### config.mk
export PLATFORM = asap7
export DESIGN_NAME = axi4_sram_slave
export DESIGN_NICKNAME = d
export VERILOG_FILES = /design/src/rtl/axi4_sram_slave.sv
export SDC_FILE = /design/constraint.sdc
export NUM_CORES = 1
export LEC_CHECK = 0
export ABC_AREA = 1
export BUFFER_PORTS_ARGS = -buffer_cell BUFx4_ASAP7_75t_R
export CAP_MARGIN = 20
export CELL_PAD_IN_SITES_DETAIL_PLACEMENT = 1
export CELL_PAD_IN_SITES_GLOBAL_PLACEMENT = 2
export CORE_MARGIN = 1.2
export CORE_UTILIZATION = 30
export CORNER = BC
export CTS_CLUSTER_SIZE = 25
export DETAILED_ROUTE_END_ITERATION = 7
export GPL_TIMING_DRIVEN = 1
export PLACE_DENSITY_LB_ADDON = 0.1
export SETUP_SLACK_MARGIN = 50.0
export SLEW_MARGIN = 0
export SYNTH_ARGS = -nofsm -noshare
export SYNTH_HDL_FRONTEND = slang
export SYNTH_SLANG_ARGS = --single-unit
### constraint.sdc
# times in ps, capacitances in fF
create_clock -name axi_aclk -period 197 [get_ports axi_aclk]
set_input_delay 9.85 -clock axi_aclk [delete_from_list [all_inputs] [get_ports axi_aclk]]
set_output_delay 9.85 -clock axi_aclk [all_outputs]
set_load 0.5 [all_outputs]
### src/rtl/axi4_sram_slave.sv
// AXI4 slave that turns INCR/FIXED bursts into single-port synchronous SRAM
// accesses. Reads and writes are serialized by a fair arbiter. A 2-entry read
// buffer keeps one R beat per cycle flowing while absorbing R backpressure.
//
// state   | meaning
// IDLE    | arbitrate between AW and AR, accept one request
// WR_DATA | accept W beats, one SRAM write per W handshake
// WR_RESP | present B until the master takes it
// RD_DATA | issue SRAM reads against buffer credits, stream R beats
`timescale 1ns/1ps
module axi4_sram_slave #(
    parameter int IDSIZE = 4,
    parameter int ASIZE  = 8,
    parameter int LSIZE  = 8,
    parameter int DSIZE  = 8
) (
    input  logic              axi_aclk,
    input  logic              axi_areset,
    input  logic [IDSIZE-1:0] axi_awid,
    input  logic [ASIZE-1:0]  axi_awaddr,
    input  logic [LSIZE-1:0]  axi_awlen,
    input  logic [1:0]        axi_awburst,
    input  logic              axi_awvalid,
    output logic              axi_awready,
    input  logic [DSIZE-1:0]  axi_wdata,
    input  logic              axi_wlast,
    input  logic              axi_wvalid,
    output logic              axi_wready,
    output logic [IDSIZE-1:0] axi_bid,
    output logic [1:0]        axi_bresp,
    output logic              axi_bvalid,
    input  logic              axi_bready,
    input  logic [IDSIZE-1:0] axi_arid,
    input  logic [ASIZE-1:0]  axi_araddr,
    input  logic [LSIZE-1:0]  axi_arlen,
    input  logic [1:0]        axi_arburst,
    input  logic              axi_arvalid,
    output logic              axi_arready,
    output logic [IDSIZE-1:0] axi_rid,
    output logic [DSIZE-1:0]  axi_rdata,
    output logic [1:0]        axi_rresp,
    output logic              axi_rlast,
    output logic              axi_rvalid,
    input  logic              axi_rready,
    output logic              sram_en,
    output logic              sram_we,
    output logic [ASIZE-1:0]  sram_addr,
    output logic [DSIZE-1:0]  sram_wdata,
    input  logic [DSIZE-1:0]  sram_rdata
);

    typedef enum logic [1:0] {IDLE, WR_DATA, WR_RESP, RD_DATA} state_t;

    state_t            state_q;
    logic [IDSIZE-1:0] id_q;
    logic [ASIZE-1:0]  addr_q;
    logic [LSIZE-1:0]  len_q;
    logic [1:0]        burst_q;
    logic [LSIZE:0]    beat_q;       // write beats accepted, or read beats issued
    logic              err_q;
    logic              last_dir_q;   // 1 = last served a write, 0 = read
    logic              infl_q;       // SRAM read data arrives this cycle
    logic              infl_last_q;
    logic [DSIZE-1:0]  fifo_data_q [2];
    logic              fifo_last_q [2];
    logic              wr_ptr_q;
    logic              rd_ptr_q;
    logic [1:0]        fifo_cnt_q;

    logic             grant_w, grant_r, aw_hs, ar_hs, w_hs, w_final;
    logic             r_pop, rd_issue, rd_final_issue;
    logic [2:0]       occ_after;
    logic [ASIZE-1:0] addr_next;

    assign grant_w = axi_awvalid && (!axi_arvalid || !last_dir_q);
    assign grant_r = axi_arvalid && (!axi_awvalid || last_dir_q);

    assign axi_awready = (state_q == IDLE) && grant_w;
    assign axi_arready = (state_q == IDLE) && grant_r;
    assign aw_hs       = axi_awvalid && axi_awready;
    assign ar_hs       = axi_arvalid && axi_arready;

    assign axi_wready = (state_q == WR_DATA);
    assign w_hs       = axi_wvalid && axi_wready;
    assign w_final    = (beat_q == {1'b0, len_q});

    assign axi_bvalid = (state_q == WR_RESP);
    assign axi_bid    = id_q;
    assign axi_bresp  = (axi_bvalid && err_q) ? 2'b10 : 2'b00;

    // FIXED holds the address; INCR and WRAP (treated as INCR) step by one word
    assign addr_next = (burst_q == 2'b00) ? addr_q : addr_q + ASIZE'(1);

    assign axi_rvalid = (fifo_cnt_q != 2'd0);
    assign axi_rdata  = fifo_data_q[rd_ptr_q];
    assign axi_rlast  = axi_rvalid && fifo_last_q[rd_ptr_q];
    assign axi_rid    = id_q;
    assign axi_rresp  = 2'b00;
    assign r_pop      = axi_rvalid && axi_rready;

    // A pop in this cycle returns its credit in time for a same-cycle issue
    assign occ_after      = {1'b0, fifo_cnt_q} + {2'b00, infl_q} - {2'b00, r_pop};
    assign rd_issue       = (state_q == RD_DATA) && (beat_q <= {1'b0, len_q}) && (occ_after < 3'd2);
    assign rd_final_issue = rd_issue && (beat_q == {1'b0, len_q});

    assign sram_en    = w_hs || rd_issue;
    assign sram_we    = w_hs;
    assign sram_addr  = addr_q;
    assign sram_wdata = w_hs ? axi_wdata : '0;

    // Transaction FSM: arbitration, burst address/beat tracking, response state
    always_ff @(posedge axi_aclk) begin
        if (axi_areset) begin
            state_q     <= IDLE;
            id_q        <= '0;
            addr_q      <= '0;
            len_q       <= '0;
            burst_q     <= 2'b00;
            beat_q      <= '0;
            err_q       <= 1'b0;
            last_dir_q  <= 1'b0;
            infl_q      <= 1'b0;
            infl_last_q <= 1'b0;
        end else begin
            infl_q      <= rd_issue;
            infl_last_q <= rd_final_issue;
            case (state_q)
                IDLE: begin
                    if (aw_hs) begin
                        id_q    <= axi_awid;
                        addr_q  <= axi_awaddr;
                        len_q   <= axi_awlen;
                        burst_q <= axi_awburst;
                        beat_q  <= '0;
                        err_q   <= 1'b0;
                        state_q <= WR_DATA;
                    end else if (ar_hs) begin
                        id_q    <= axi_arid;
                        addr_q  <= axi_araddr;
                        len_q   <= axi_arlen;
                        burst_q <= axi_arburst;
                        beat_q  <= '0;
                        state_q <= RD_DATA;
                    end
                end
                WR_DATA: begin
                    if (w_hs) begin
                        addr_q <= addr_next;
                        beat_q <= beat_q + (LSIZE+1)'(1);
                        // Beat count decides the end; wlast is only audited
                        if (axi_wlast != w_final) err_q <= 1'b1;
                        if (w_final) state_q <= WR_RESP;
                    end
                end
                WR_RESP: begin
                    if (axi_bready) begin
                        state_q    <= IDLE;
                        last_dir_q <= 1'b1;
                    end
                end
                RD_DATA: begin
                    if (rd_issue) begin
                        addr_q <= addr_next;
                        beat_q <= beat_q + (LSIZE+1)'(1);
                    end
                    if (r_pop && axi_rlast) begin
                        state_q    <= IDLE;
                        last_dir_q <= 1'b0;
                    end
                end
                default: state_q <= IDLE;
            endcase
        end
    end

    // Two-entry read buffer: push SRAM data the cycle after issue, pop on R handshake
    always_ff @(posedge axi_aclk) begin
        if (axi_areset) begin
            for (int i = 0; i < 2; i++) begin
                fifo_data_q[i] <= '0;
                fifo_last_q[i] <= 1'b0;
            end
            wr_ptr_q   <= 1'b0;
            rd_ptr_q   <= 1'b0;
            fifo_cnt_q <= 2'd0;
        end else begin
            if (infl_q) begin
                fifo_data_q[wr_ptr_q] <= sram_rdata;
                fifo_last_q[wr_ptr_q] <= infl_last_q;
                wr_ptr_q              <= ~wr_ptr_q;
            end
            if (r_pop) rd_ptr_q <= ~rd_ptr_q;
            fifo_cnt_q <= fifo_cnt_q + {1'b0, infl_q} - {1'b0, r_pop};
        end
    end

endmodule

# Yosys cells after proc, flatten, opt, wreduce, memory -nomap -nowiden
# Memories as Yosys holds them, arrays and structs flattened. A register that Yosys moved wholly into a read port is not among the register bits.
# Index checks and enable logic that the tools add are counted.
word_totals:
  out_inout_bits: 44
  mem_count: 2
  regBits: 41
  mem_bits_rw: 18
  in_bits: 68
memory_table:
  columns: ["name", "depth", "width", "read_ports", "rd_clocked_by_memory_dff", "wr", "line", "source"]
  rows:
  - ["fifo_data_q", 2, 8, 1, 1, 2, "64", "logic [DSIZE-1:0] fifo_data_q [2];"]
  - ["fifo_last_q", 2, 1, 1, 1, 2, "65", "logic fifo_last_q [2];"]
classes:
  n_eq_ne: 13
  n_addsub: 6
  mux: 48
  bitwise_logic: 2
  magnitude_cmp: 2
  reduce_logical: 34
ops:
  columns: ["op", "count"]
  rows:
  - ["$mux W8", 9]
  - ["$mux W9", 4]
  - ["$pmux W9 S3", 1]
  - ["$pmux W8 S3", 1]
  - ["$mux W1", 19]
  - ["$mux W2", 9]
  - ["$logic_and A1 B1 Y1", 14]
  - ["$ne A2 B1 Y1 const B", 5]
  - ["$add A9 B1 Y9 const B", 1]
  - ["$eq A9 B8 Y1", 1]
  - ["$le A9 B8 Y1", 1]
  - ["$add A8 B1 Y8 const B", 1]
  - ["$mux W4", 2]
  - ["$pmux W2 S4", 1]
  - ["$reduce_and A4 Y1", 2]
  - ["$reduce_bool A2 Y1", 4]
  - ["$reduce_or A8 Y1", 1]
  - ["$reduce_and A5 Y1", 1]
  - ["$eq A2 B2 Y1 const B", 2]
  - ["$logic_not A2 Y1", 2]
  - ["$ne A2 B2 Y1 const B", 2]
  - ["$pmux W1 S2", 2]
  - ["$add A2 B1 Y3", 1]
  - ["$logic_not A1 Y1", 3]
  - ["13 further kinds", 16]

# Logic depth before layout (Yosys ltp)
# Gate-level depths: netlist of the first run.
depth:
  word_depth: 8
  mapped_depth: 13
  ltp_nobuf: 11

# Worst setup path after synthesis of the first run
# OpenSTA, ideal clock, no wires.
synth_timing:
  path_kind: "register to register"
  start: "register len_q[4]"
  end: "register addr_q[0], in the netlist sram_addr[0]"
  setup_time_ps: 13.9
  arrival_time_ps: 210.3
  path_slack_ps: -27.2
  n_path_buf: 1
  period_less_slack_ps: 224.2
  required_time_ps: 183.1
  stages_incl_launch_ff: 11
  path_cell_list: "DFFHQNx1 XOR2x2 NOR2x1 AND3x1 NAND2x1 NOR2x1 NOR2x1 AOI21x1 BUFx6f NAND3x1 AOI21x1"
synth_via:
  elab_chain_len: 5
synth_lines:
  columns: ["item", "line", "source"]
  rows:
  - ["from (decl)", "57", "logic [LSIZE-1:0] len_q;"]
  - ["from (signal assigned)", "132", "len_q <= axi_awlen;"]
  - ["from (signal assigned)", "140", "len_q <= axi_arlen;"]
  - ["$le A9 B8 Y1", "103", "assign rd_issue = (state_q == RD_DATA) && (beat_q <= {1'b0, len_q}) && (occ_after < 3'd2);"]
  - ["$logic_and A1 B1 Y1 (2 in series)", "103", null]
  - ["$ne A2 B2 Y1 (no source line)", null, null]
  - ["$reduce_and A4 Y1 (no source line)", null, null]
  - ["to (signal assigned)", "131", "addr_q <= axi_awaddr;"]
  - ["to (signal assigned)", "139", "addr_q <= axi_araddr;"]
  - ["to (signal assigned)", "148", "addr_q <= addr_next;"]
  - ["to (decl)", "56", "logic [ASIZE-1:0] addr_q;"]
# Every way passes these cells.
# A chain may end at the register's enable or synchronous reset.

# Worst setup path in the final report of the first run
layout_timing:
  start: "register beat_q[6]"
  end: "output sram_en"
layout_via:
  elab_chain_len: 4
layout_lines:
  columns: ["item", "line", "source"]
  rows:
  - ["from (decl)", "59", "logic [LSIZE:0] beat_q;"]
  - ["from (signal assigned)", "149", "beat_q <= beat_q + (LSIZE+1)'(1);"]
  - ["from (signal assigned)", "164", "beat_q <= beat_q + (LSIZE+1)'(1);"]
  - ["$le A9 B8 Y1", "103", null]
  - ["$logic_and A1 B1 Y1 (2 in series)", "103", null]
  - ["$logic_or A1 B1 Y1", "106", "assign sram_en = w_hs || rd_issue;"]
  - ["to (decl)", "45", "output logic sram_en,"]
# Every way passes these cells.

==> summary.txt, run 1 <==
RUN STATUS
----------------------------------------------------------------------------------------
Result of the run                                                           finished, violations left
Violations in the final reports                                             negative setup slack

WORST SETUP PATH
----------------------------------------------------------------------------------------
Crit-path max FO                                                                       3
Worst-case reg-to-reg path depth                                                      13
Kind of capture point of the worst setup path                                 output pin
Worst setup SP type                                                            flip-flop
Critical path class                                                           reg -> out
Data arrival time at the worst-slack endpoint                                     226 ps
Data required time of the worst path                                              187 ps

DRT
----------------------------------------------------------------------------------------
Antenna-violating nets left                                                            0
Number of vias after detailed routing                                               4882
Per-cell routed wire length                                                      2.04 um
Post-route DRC                                                                         0
Aggregate routed wire length                                                     1.66 mm
Count of TritonRoute iterations in the first routing pass                              2
Average vias per placed instance                                                    6.00
Starting DRC count in detailed routing                                                46

POWER AND IR DROP
----------------------------------------------------------------------------------------
Power share of the combinational group                                             59.9%
Pwr Density                                                                 34900 nW/um^2
Sequential power share                                                             21.5%
Share of total power in the clock network                                          18.6%
Worst ir drop on vdd                                                           0.00835 V
Fraction of power spent switching nets                                             37.2%
Total design power                                                               3.05 mW
Leakage component of the power                                                   64.0 nW
Switching power summed over all nets                                             1.14 mW
Internal power component                                                         1.92 mW

FLOORPLANNING
----------------------------------------------------------------------------------------
Boundary pin count                                                                   112
Starting utilization of the core area                                              30.6%
Die Area                                                                       250 sq um
X dimension of the die                                                           15.8 um
Height of the chip                                                               15.8 um
Placeable core region                                                          176 sq um
Row count                                                                             49

TIMING
----------------------------------------------------------------------------------------
RSZ-0062 raised after global routing                                                 yes
Final number of max-transition violations                                              0
Setup slack of the critical path after layout                                   -38.7 ps
Minimum clock period                                                              236 ps
Hold Vio Cnt, Final                                                                    0
Final Skew                                                                       2.82 ps
Headroom to the max-slew limit                                                     54.4%
Minimum hold slack                                                               2.19 ps
Number of setup violations in the final report                                        29
Transition time at the pin with the least slew margin                             146 ps
Portion of the clock cycle consumed by the worst path in the final layout           120%
Highest achievable clock rate                                                   4.24 GHz

LOGIC SYNTHESIS
----------------------------------------------------------------------------------------
Cell taking the most area after synthesis                                       DFFHQNx1
Avg Synthesized Cell Area                                                    0.120 sq um
Post-synth design cell area                                                   54.1 sq um
Top cell types by occurrence after synthesis                                INVx1, DFFHQNx1, NOR2x1
Largest cells by area after synthesis                                       DFFHQNx1, NOR2x1, OA21x2
Dominant cell by count in the synthesized netlist                                  INVx1
Post-synthesis async set-or-reset flop share                                          0%
Share of the synthesized area in the top cell type                                 32.4%
Syn. warnings                                                                          1
Predominant post-synthesis flop cell                                            DFFHQNx1
Cell count after synthesis                                                           449
Sequential cell area fraction in the yosys report                                  32.4%
Number of different library cells in the post-synthesis netlist                       33
Flop and latch count out of synthesis                                                 60

PLACE
----------------------------------------------------------------------------------------
Dpl cells                                                                            695
Post-detailed-placement cell area                                             71.9 sq um
Port bufs                                                                            108
Final weighted congestion of routability-driven global placement                   0.528
DPL Wire Length                                                                  1.15 mm

CLOCK TREE
----------------------------------------------------------------------------------------
Worst-path clk slew                                                                18 ps
Number of buffers on the longest clock path                                            2
TritonCTS buffer count                                                                 9
CTS H-tree lvls                                                                        3
Clock sink count                                                                      60
CTS root buffer                                                                    BUFx4
Insertion delay of the later-clocked pin in the worst-skew pair                    48 ps
CTS tree                                                                           built

GLOBAL ROUTING
----------------------------------------------------------------------------------------
Maximum number of pins on one net before global-route repair                          20
Global Route Usage Sum                                                             8.13%
Remaining Overflow, GRT                                                                0
Number of global-route vias before repair                                           5023
Wire length of the first global-routing pass                                     2.54 mm

FLOW RUN
----------------------------------------------------------------------------------------
Max Cap Violations                                                                     0

FINISH
----------------------------------------------------------------------------------------
Number of standard cells in the final layout excluding fillers                       814
Final core area utilization                                                        49.6%
Final cell area excluding filler cells                                        87.5 sq um
Fraction of final layout cells with drive strength greater than 1                  58.4%
Nets@finish                                                                          779
Antenna diode count                                                                    0
Layout overhead on the synthesized area                                            61.9%

HOLD PATH
----------------------------------------------------------------------------------------
Hold Path Class                                                                in -> reg
Hold Path Cell Cnt                                                                     5

-- layout make-up --
cell class | count | area [sq um]
timing repair buffer | 280 | 27.6
clock inverter | 3 | 0.306
sequential | 60 | 17.6
inverter | 67 | 3.30
clock buffer | 13 | 2.46
tie | 3 | 0.131
tap | 98 | 2.86
multi-input combinational | 290 | 33.3
fill | 1204 | 88.9
-- critical path: stages, from the launching register on --
cell and delay, ps:
DFFHQNx2 45, XNOR2x2 29, NAND2x2 12, INVx2 6, NAND2x1 8, NOR2x1 12, NAND2x1 12, OAI21x1 11
BUFx3 14, AO21x1 16, BUFx4f 13
-- cells in the final DEF, fill, tap and decap left out, types with 2 or more instances in the layout --
master,netlist,layout
AND2x2,7,6
AND2x4,1,2
AND3x1,15,14
AO21x1,30,29
AO22x1,13,2
AO22x2,0,11
AO32x1,18,18
AOI211x1,2,2
AOI21x1,26,26
AOI22x1,2,2
BUFx12f,0,3
BUFx2,26,49
BUFx24,0,3
BUFx3,1,97
BUFx4,0,96
BUFx4f,0,18
BUFx6f,4,26
DFFHQNx1,60,55
DFFHQNx2,0,5
INVx1,63,54
INVx2,2,6
INVx3,1,4
INVx4,1,3
INVx6,0,2
NAND2x1,28,22
NAND2x2,1,7
NAND3x1,13,5
NAND3x2,0,8
NOR2x1,53,41
NOR2x2,1,13
OA21x2,38,38
OA22x2,2,2
OAI21x1,20,20
OAI22x1,3,3
OR2x2,3,3
TIELOx1,1,3
XNOR2x2,3,3
XOR2x2,8,8
-- per-stage QoR --
stage / TNS (ps) / worst slack (ps)
2_1_floorplan: -348 / -24.2
3_3_place_gp: -232 / -15.8
3_5_place_dp: -289 / -19.9
4_1_cts: -456 / -41.2
5_1_grt: -772 / -49.4
6_report: -522 / -38.7
-- metal layers --
| layer | track usage, % | wire (um) | vias to the layer above |
|---|---|---|---|
| M3 | 16.2 | 785 | 190 |
| M7 | 0 | 0 | - |
| M1 | - | - | 2013 |
| M5 | 2.26 | 55 | 0 |
| M2 | 17.7 | 678 | 2626 |
| M4 | 3.44 | 141 | 53 |
| M6 | 0 | 0 | 0 |
-- sequential cells by signal, indices dropped and copies added (netlist names), named ones only --
register     cells
state_q          2
fifo_cnt_q       2
infl_q           1
len_q            8
axi_bid          4
sram_addr        8
burst_q          2
infl_last_q      1
wr_ptr_q         1
rd_ptr_q         1
beat_q           9
fifo_data_q     16
err_q            1
last_dir_q       1
fifo_last_q      2
-- power by group through the flow --
stage	combinational, mW	sequential, mW	clock (mW)
global route	1.91	0.661	0.589
detailed placement	1.40	0.682	0
CTS	1.73	0.660	0.572
floorplan	0.989	0.682	0
finish	1.83	0.657	0.567
global placement	1.40	0.680	0
-- logic make-up after synthesis --
| group | synth area share, % |
|---|---|
| AO/OA/AOI/OAI | 31.7 |
| other | 0.0809 |
| AND/OR/NAND/NOR | 22.2 |
| buffers and inverters | 10.4 |
| flip-flops | 32.4 |
| XOR/XNOR | 3.26 |
-- path summary, 6_finish.rpt --
path,from,end,slack (ps)
hold reg to reg,fifo_data_q[0][6],fifo_data_q[0][6],43
setup reg to reg,len_q[1],sram_addr[7],-31
hold / removal,axi_awaddr[5],sram_addr[5],2
setup / recovery,beat_q[6],sram_en,-39
-- what timing repair did --
action,4_1_cts,5_1_grt
pin swaps,42,23
gates resized for setup,77,35
endpoints found under the setup margin,64,70
setup buffers,36,15
hold buffers,47,1
hold endpoints to repair,43,1
cloned,3,1
(Power assumes the default switching activity.)
==> run 2: changes to the inputs <==
--- a/config.mk
+++ b/config.mk
@@ -11,7 +11,7 @@
 export CELL_PAD_IN_SITES_DETAIL_PLACEMENT = 1
 export CELL_PAD_IN_SITES_GLOBAL_PLACEMENT = 2
 export CORE_MARGIN = 1.2
-export CORE_UTILIZATION = 30
+export CORE_UTILIZATION = 36
 export CORNER = BC
 export CTS_CLUSTER_SIZE = 25
 export DETAILED_ROUTE_END_ITERATION = 7
==> constraint.sdc (replaced) <==
# times in ps, capacitances in fF
create_clock -name axi_aclk -period 290 [get_ports axi_aclk]
set_input_delay 14.5 -clock axi_aclk [delete_from_list [all_inputs] [get_ports axi_aclk]]
set_output_delay 14.5 -clock axi_aclk [all_outputs]
set_load 0.5 [all_outputs]
==> run 2 against run 1 <==
  * The run now ends clean
  * Die area shrank 14%
  * Via count is 11% lower
  * Critical path depth is 3 lower
  * Highest routed layer unchanged
  * Clock skew decreased by 0.20 ps
  * Power decreased by 48%
==> summary.txt, run 2 (same netlist as run 1, synthesis figures left out) <==
RUN STATUS
----------------------------------------------------------------------------------------
Result of the run                                                           finished, final reports clean

WORST SETUP PATH
----------------------------------------------------------------------------------------
Origin of the worst setup path                                                  len_q[7]
Largest stage delay on the critical path                                           51 ps
Data required time of the worst path                                              276 ps
CP Cell Sequence                                                            XNOR2x2 > NAND3x1 > NOR2x1 > NAND2x1 > OAI21x1 > AO21x1 > BUFx4f
Worst setup SP type                                                            flip-flop
CP max-delay cell                                                               DFFHQNx1
Critical path class                                                           reg -> out
Worst-case reg-to-reg path depth                                                      12
Startpoint of the lowest-slack register-to-register path                       beat_q[1]
Crit-path max FO                                                                       4
Data arrival time at the worst-slack endpoint                                     219 ps
Kind of capture point of the worst setup path                                 output pin

FLOORPLANNING
----------------------------------------------------------------------------------------
Boundary pin count                                                                   112
Starting utilization of the core area                                              37.3%
X dimension of the die                                                           14.7 um
Height of the chip                                                               14.7 um
Row count                                                                             44
Die Area                                                                       215 sq um
Placeable core region                                                          145 sq um

FINISH
----------------------------------------------------------------------------------------
Most frequent standard cell in the layout excluding fill and tap cells             BUFx4
Most flop-heavy register                                                     fifo_data_q
Biggest registers after layout                                              fifo_data_q x16, beat_q x9
Number of flip-flops under the largest register name                                  16
Nets@finish                                                                          674
Antenna diode count                                                                    0
Leading cell types in the layout, fill and taps excluded                    BUFx4, INVx1, NOR2x1, DFFHQNx1, OA21x2
Layout overhead on the synthesized area                                            34.7%
Fraction of final layout cells with drive strength greater than 1                  44.4%

GLOBAL ROUTING
----------------------------------------------------------------------------------------
Number of global-route vias before repair                                           4437
Remaining Overflow, GRT                                                                0
Global Route Usage Sum                                                             7.47%
Maximum number of pins on one net before global-route repair                          28
Wire length of the first global-routing pass                                     2.04 mm

TIMING
----------------------------------------------------------------------------------------
Portion of the clock cycle consumed by the worst path in the final layout          80.6%
Transition time at the pin with the least slew margin                            80.9 ps
Final number of max-transition violations                                              0
Final Skew                                                                       2.63 ps
Headroom to the max-slew limit                                                     74.7%
Hold Vio Cnt, Final                                                                    0
Final-layout setup total negative slack                                             0 ps
Number of setup violations in the final report                                         0
RSZ-0062 raised after global routing                                                 yes
Highest achievable clock rate                                                   4.28 GHz
Minimum clock period                                                              234 ps

DRT
----------------------------------------------------------------------------------------
Post-route DRC                                                                         0
Count of TritonRoute iterations in the first routing pass                              4
Average vias per placed instance                                                    6.26
Per-cell routed wire length                                                      1.87 um
Aggregate routed wire length                                                     1.31 mm
Antenna-violating nets left                                                            0
Starting DRC count in detailed routing                                               111
Number of vias after detailed routing                                               4366

CLOCK TREE
----------------------------------------------------------------------------------------
Worst-path clk slew                                                                15 ps
Clock sink count                                                                      60
CTS root buffer                                                                    BUFx4
CTS H-tree lvls                                                                        3
Insertion delay of the later-clocked pin in the worst-skew pair                    46 ps
CTS tree                                                                           built
Number of buffers on the longest clock path                                            2
TritonCTS buffer count                                                                 9

HOLD PATH
----------------------------------------------------------------------------------------
Hold Path Cell Cnt                                                                     3
Min-Delay Startpoint                                                        axi_awlen[1]
Hold Path Class                                                                in -> reg

POWER AND IR DROP
----------------------------------------------------------------------------------------
Pwr Density                                                                 21900 nW/um^2
Total design power                                                               1.60 mW
Leakage component of the power                                                   47.4 nW
Worst ir drop on vdd                                                           0.00468 V

PLACE
----------------------------------------------------------------------------------------
DPL Wire Length                                                                   960 um
Port bufs                                                                            108
Final weighted congestion of routability-driven global placement                   0.530

FLOW RUN
----------------------------------------------------------------------------------------
Max Cap Violations                                                                     0

==> run 2: cell count changes in the layout (fill, tap and decap cells not counted), moves of 11 or more <==
cell / delta
AO22x1: +11
AO22x2: -11
BUFx2: -12
BUFx3: -69
BUFx4: +20
BUFx4f: -14
BUFx6f: -25
NOR2x1: +11
NOR2x2: -11
==> run 2: power by group <==
part / switching (mW) / internal, mW / leakage (nW)
Sequential: 0.0519 / 0.413 / 10.2
Combinational: 0.449 / 0.402 / 35.6
Clock: 0.118 / 0.163 / 1.64
==> run 2: cell type report <==
class                           count  area [sq um]
Clock inverter                      2         0.146
Inverter                           67          3.08
Clock buffer                       13          1.82
Sequential cell                    60          17.6
Tie cell                            3         0.131
Tap cell                           88          2.57
Fill cell                        1070          72.1
Multi-Input combinational cell    290          31.1
Timing Repair Buffer              175          16.4
==> run 2: timing repair <==
item / CTS / global route
pin swaps: 3 / 8
gates resized for setup: 8 / 10
hold buffers: 26 / 11
setup buffers: 16 / 5
hold endpoints to repair: 38 / 13
endpoints found under the setup margin: 9 / 16
==> run 2: worst max-delay path, delay by kind of cell, from the launching register on <==
| family | cells | cell delay [ps] |
|---|---|---|
| buffers and inverters | 1 | 13 |
| XOR/XNOR | 1 | 34 |
| flip-flops | 1 | 51 |
| AO/OA/AOI/OAI | 2 | 31 |
| AND/OR/NAND/NOR | 3 | 42 |
==> run 2: final timing paths <==
kind	end	slack [ps]
max	sram_en	56
max reg2reg	sram_addr[6]	61
min	len_q[1]	3
min reg2reg	beat_q[2]	42
==> run 2: layer usage <==
layer / wire length, um / vias to the layer above / GRT usage (%)
M1: - / 1808 / -
M2: 479 / 2293 / 14.2
M3: 667 / 185 / 15.9
M4: 86 / 80 / 2.71
M5: 73 / 0 / 3.46
M6: 0 / 0 / 0
M7: 0 / - / 0
==> run 2: through the flow <==
step           cell area [sq um]  cells  hold WS, ps  worst slack, ps  util, %
2_1_floorplan               54.2    451         19.7             65.8        -
3_3_place_gp                66.0    625         38.4             49.7     45.5
3_5_place_dp                66.0    625         38.5             46.5     45.5
4_1_cts                     71.4    682        0.145             50.2     49.2
5_1_grt                     72.9    698        0.261             47.5     50.3
6_report                    72.9    698         2.86             56.3     50.3
==> run 3: changes to the inputs <==
--- a/config.mk
+++ b/config.mk
@@ -11,7 +11,7 @@
 export CELL_PAD_IN_SITES_DETAIL_PLACEMENT = 1
 export CELL_PAD_IN_SITES_GLOBAL_PLACEMENT = 2
 export CORE_MARGIN = 1.2
-export CORE_UTILIZATION = 36
+export CORE_UTILIZATION = 33
 export CORNER = BC
 export CTS_CLUSTER_SIZE = 25
 export DETAILED_ROUTE_END_ITERATION = 7
==> constraint.sdc (replaced) <==
# times in ps, capacitances in fF
create_clock -name axi_aclk -period 230 [get_ports axi_aclk]
set_input_delay 11.5 -clock axi_aclk [delete_from_list [all_inputs] [get_ports axi_aclk]]
set_output_delay 11.5 -clock axi_aclk [all_outputs]
set_load 0.5 [all_outputs]
==> run 3 against run 2 <==
  * The run now ends with negative setup slack unresolved
  * Sequential share of layout area is 2.1 points lower
  * Sequential power rose by 23%
  * Clock skew up 0.77 ps
  * Flip-flop and latch count unchanged
  * Power rose by 42%
  * Critical path depth increased by 5
  * Clock-buffer cell count fell by 2
  * Combinational power rose by 64%
  * Setup slack lost 58 ps
  * First-iteration DRC count down 56%
  * Final area up 9.2%
  * Largest cell class unchanged
==> summary.txt, run 3 (same netlist as run 1, synthesis figures left out) <==
RUN STATUS
----------------------------------------------------------------------------------------
Result of the run                                                           finished, violations left
Violations in the final reports                                             negative setup slack

WORST SETUP PATH
----------------------------------------------------------------------------------------
CP Cell Sequence                                                            XNOR2x2 > NAND2x1 > INVx1 > NAND2x1 > NOR2x1 > NAND2x1 > OAI21x1 > BUFx3 > OAI21x1 > BUFx10 > OAI21x1 > AOI21x1
CP max-delay cell                                                               DFFHQNx2
Startpoint of the lowest-slack register-to-register path                       beat_q[6]
Worst-case reg-to-reg path depth                                                      12
Crit-path max FO                                                                       5
Data required time of the worst path                                              265 ps
Slack of the worst reg-to-reg path                                                 -2 ps
Data arrival time at the worst-slack endpoint                                     267 ps
Kind of capture point of the worst setup path                                  flip-flop
RR Endpoint                                                                 sram_addr[1]
Levels on crit path                                                                   12
Largest stage delay on the critical path                                           45 ps
Worst setup SP type                                                            flip-flop
Buffers and inverters on the worst path                                                3
Category of cells accounting for the largest share of critical-path delay   compound AO/OA/AOI/OAI gates
Critical path class                                                           reg -> reg

TIMING
----------------------------------------------------------------------------------------
Portion of the clock cycle consumed by the worst path in the final layout           101%
Final-layout setup total negative slack                                         -6.55 ps
Final Skew                                                                       3.40 ps
Headroom to the max-slew limit                                                     75.2%
Minimum hold slack                                                               1.79 ps
Number of setup violations in the final report                                         7
Setup slack of the critical path after layout                                   -1.64 ps
Minimum clock period                                                              232 ps
Final number of max-transition violations                                              0
RSZ-0062 raised after global routing                                                 yes
Highest achievable clock rate                                                   4.32 GHz
Hold Vio Cnt, Final                                                                    0
Transition time at the pin with the least slew margin                            79.5 ps

CLOCK TREE
----------------------------------------------------------------------------------------
CTS H-tree lvls                                                                        3
CTS tree                                                                           built
Clock sink count                                                                      60
CTS root buffer                                                                    BUFx4
Insertion delay of the later-clocked pin in the worst-skew pair                    48 ps
Number of buffers on the longest clock path                                            2
Worst-path clk slew                                                                17 ps
TritonCTS buffer count                                                                 9

DRT
----------------------------------------------------------------------------------------
Per-cell routed wire length                                                      2.08 um
Average vias per placed instance                                                    6.31
Aggregate routed wire length                                                     1.56 mm
Post-route DRC                                                                         0
Number of vias after detailed routing                                               4733
Count of TritonRoute iterations in the first routing pass                              4
Antenna-violating nets left                                                            0
Starting DRC count in detailed routing                                                49

FLOW RUN
----------------------------------------------------------------------------------------
Max Cap Violations                                                                     0

PLACE
----------------------------------------------------------------------------------------
DPL Wire Length                                                                  1.07 mm
Pre-CTS setup slack                                                              4.81 ps
Final weighted congestion of routability-driven global placement                   0.539
Port bufs                                                                            108

FINISH
----------------------------------------------------------------------------------------
Layout overhead on the synthesized area                                            47.1%
Leading cell types in the layout, fill and taps excluded                    BUFx4, INVx1, DFFHQNx1
Most flop-heavy register                                                     fifo_data_q
Most frequent standard cell in the layout excluding fill and tap cells             BUFx4
Number of flip-flops under the largest register name                                  16
Final core area utilization                                                        50.3%
Filler Cell Count                                                                   1135
Fraction of final layout cells with drive strength greater than 1                  50.8%
Nets@finish                                                                          721
Antenna diode count                                                                    0
Biggest registers after layout                                              fifo_data_q x16, beat_q x9

HOLD PATH
----------------------------------------------------------------------------------------
Hold endpoint                                                               sram_addr[6]
Min-Delay Startpoint                                                          axi_areset
Hold Path Cell Cnt                                                                     3
Hold Path Class                                                                in -> reg

FLOORPLANNING
----------------------------------------------------------------------------------------
Die Area                                                                       231 sq um
Height of the chip                                                               15.2 um
X dimension of the die                                                           15.2 um
Starting utilization of the core area                                              34.2%
Placeable core region                                                          158 sq um
Boundary pin count                                                                   112
Row count                                                                             46

POWER AND IR DROP
----------------------------------------------------------------------------------------
Worst ir drop on vdd                                                           0.00656 V
Total design power                                                               2.27 mW
Leakage component of the power                                                   54.6 nW
Pwr Density                                                                 28500 nW/um^2

GLOBAL ROUTING
----------------------------------------------------------------------------------------
Wire length of the first global-routing pass                                     2.41 mm
Global Route Usage Sum                                                             8.33%
Remaining Overflow, GRT                                                                0
Maximum number of pins on one net before global-route repair                          19
Number of global-route vias before repair                                           4888

run 3: worst max-delay path by stage:
stage | startpoint | end | slack [ps]
4_1_cts | fifo_cnt_q[0] | sram_en | -4
3_5_place_dp | fifo_cnt_q[0] | beat_q[5] | 5
6_report | beat_q[6] | sram_addr[1] | -2
5_1_grt | fifo_cnt_q[0] | sram_en | -13
2_1_floorplan | state_q[1] | sram_addr[0] | 9
3_3_place_gp | beat_q[4] | beat_q[7] | 9
run 3: power by group:
group | switching [mW] | leakage [nW] | total (mW) | internal, mW
combinational | 0.672 | 43.4 | 1.39 | 0.719
sequential | 0.0535 | 9.95 | 0.571 | 0.517
clock | 0.166 | 1.27 | 0.307 | 0.141
total | 0.892 | 54.6 | 2.27 | 1.38
run 3: timing repair:
action / in CTS / in global routing
setup endpoints to repair: 58 / 59
pin swaps: 17 / 24
setup buffers: 31 / 6
hold buffers: 47 / 0
resized for setup: 72 / 23
cloned: 6 / 1
hold endpoints to repair: 45 / 0
run 3: metrics by stage:
step	cell area, sq um	std cells
after global routing	79.5	750
after global placement	67.6	643
after CTS	78.2	743
after detailed placement	67.6	643
final	79.5	750
after floorplan	54.3	451
run 3: tightest hold or removal path, delay by kind of cell:
kind                   cells  cell delay [ps]
AOI/OAI and AO/OA          1                9
buffers and inverters      2               37
run 3: cell type report:
class | instances | area (sq um) | area share, %
multi-input combinational | 290 | 31.6 | 39.7
timing repair buffer | 222 | 22.7 | 28.6
sequential | 60 | 17.5 | 22.0
inverter | 67 | 3.24 | 4.07
tap | 92 | 2.68 | 3.37
clock buffer | 11 | 1.22 | 1.54
clock inverter | 5 | 0.423 | 0.532
tie | 3 | 0.131 | 0.165
run 3: routing by layer:
layer  track usage, %  vias to the layer above  wire (um)
M2               16.4                     2570        588
M1                  -                     1903          -
M3               18.3                      185        801
M5               2.94                        0         80
M6                  0                        0          0
M4               2.72                       75         93
M7                  0                        -          0
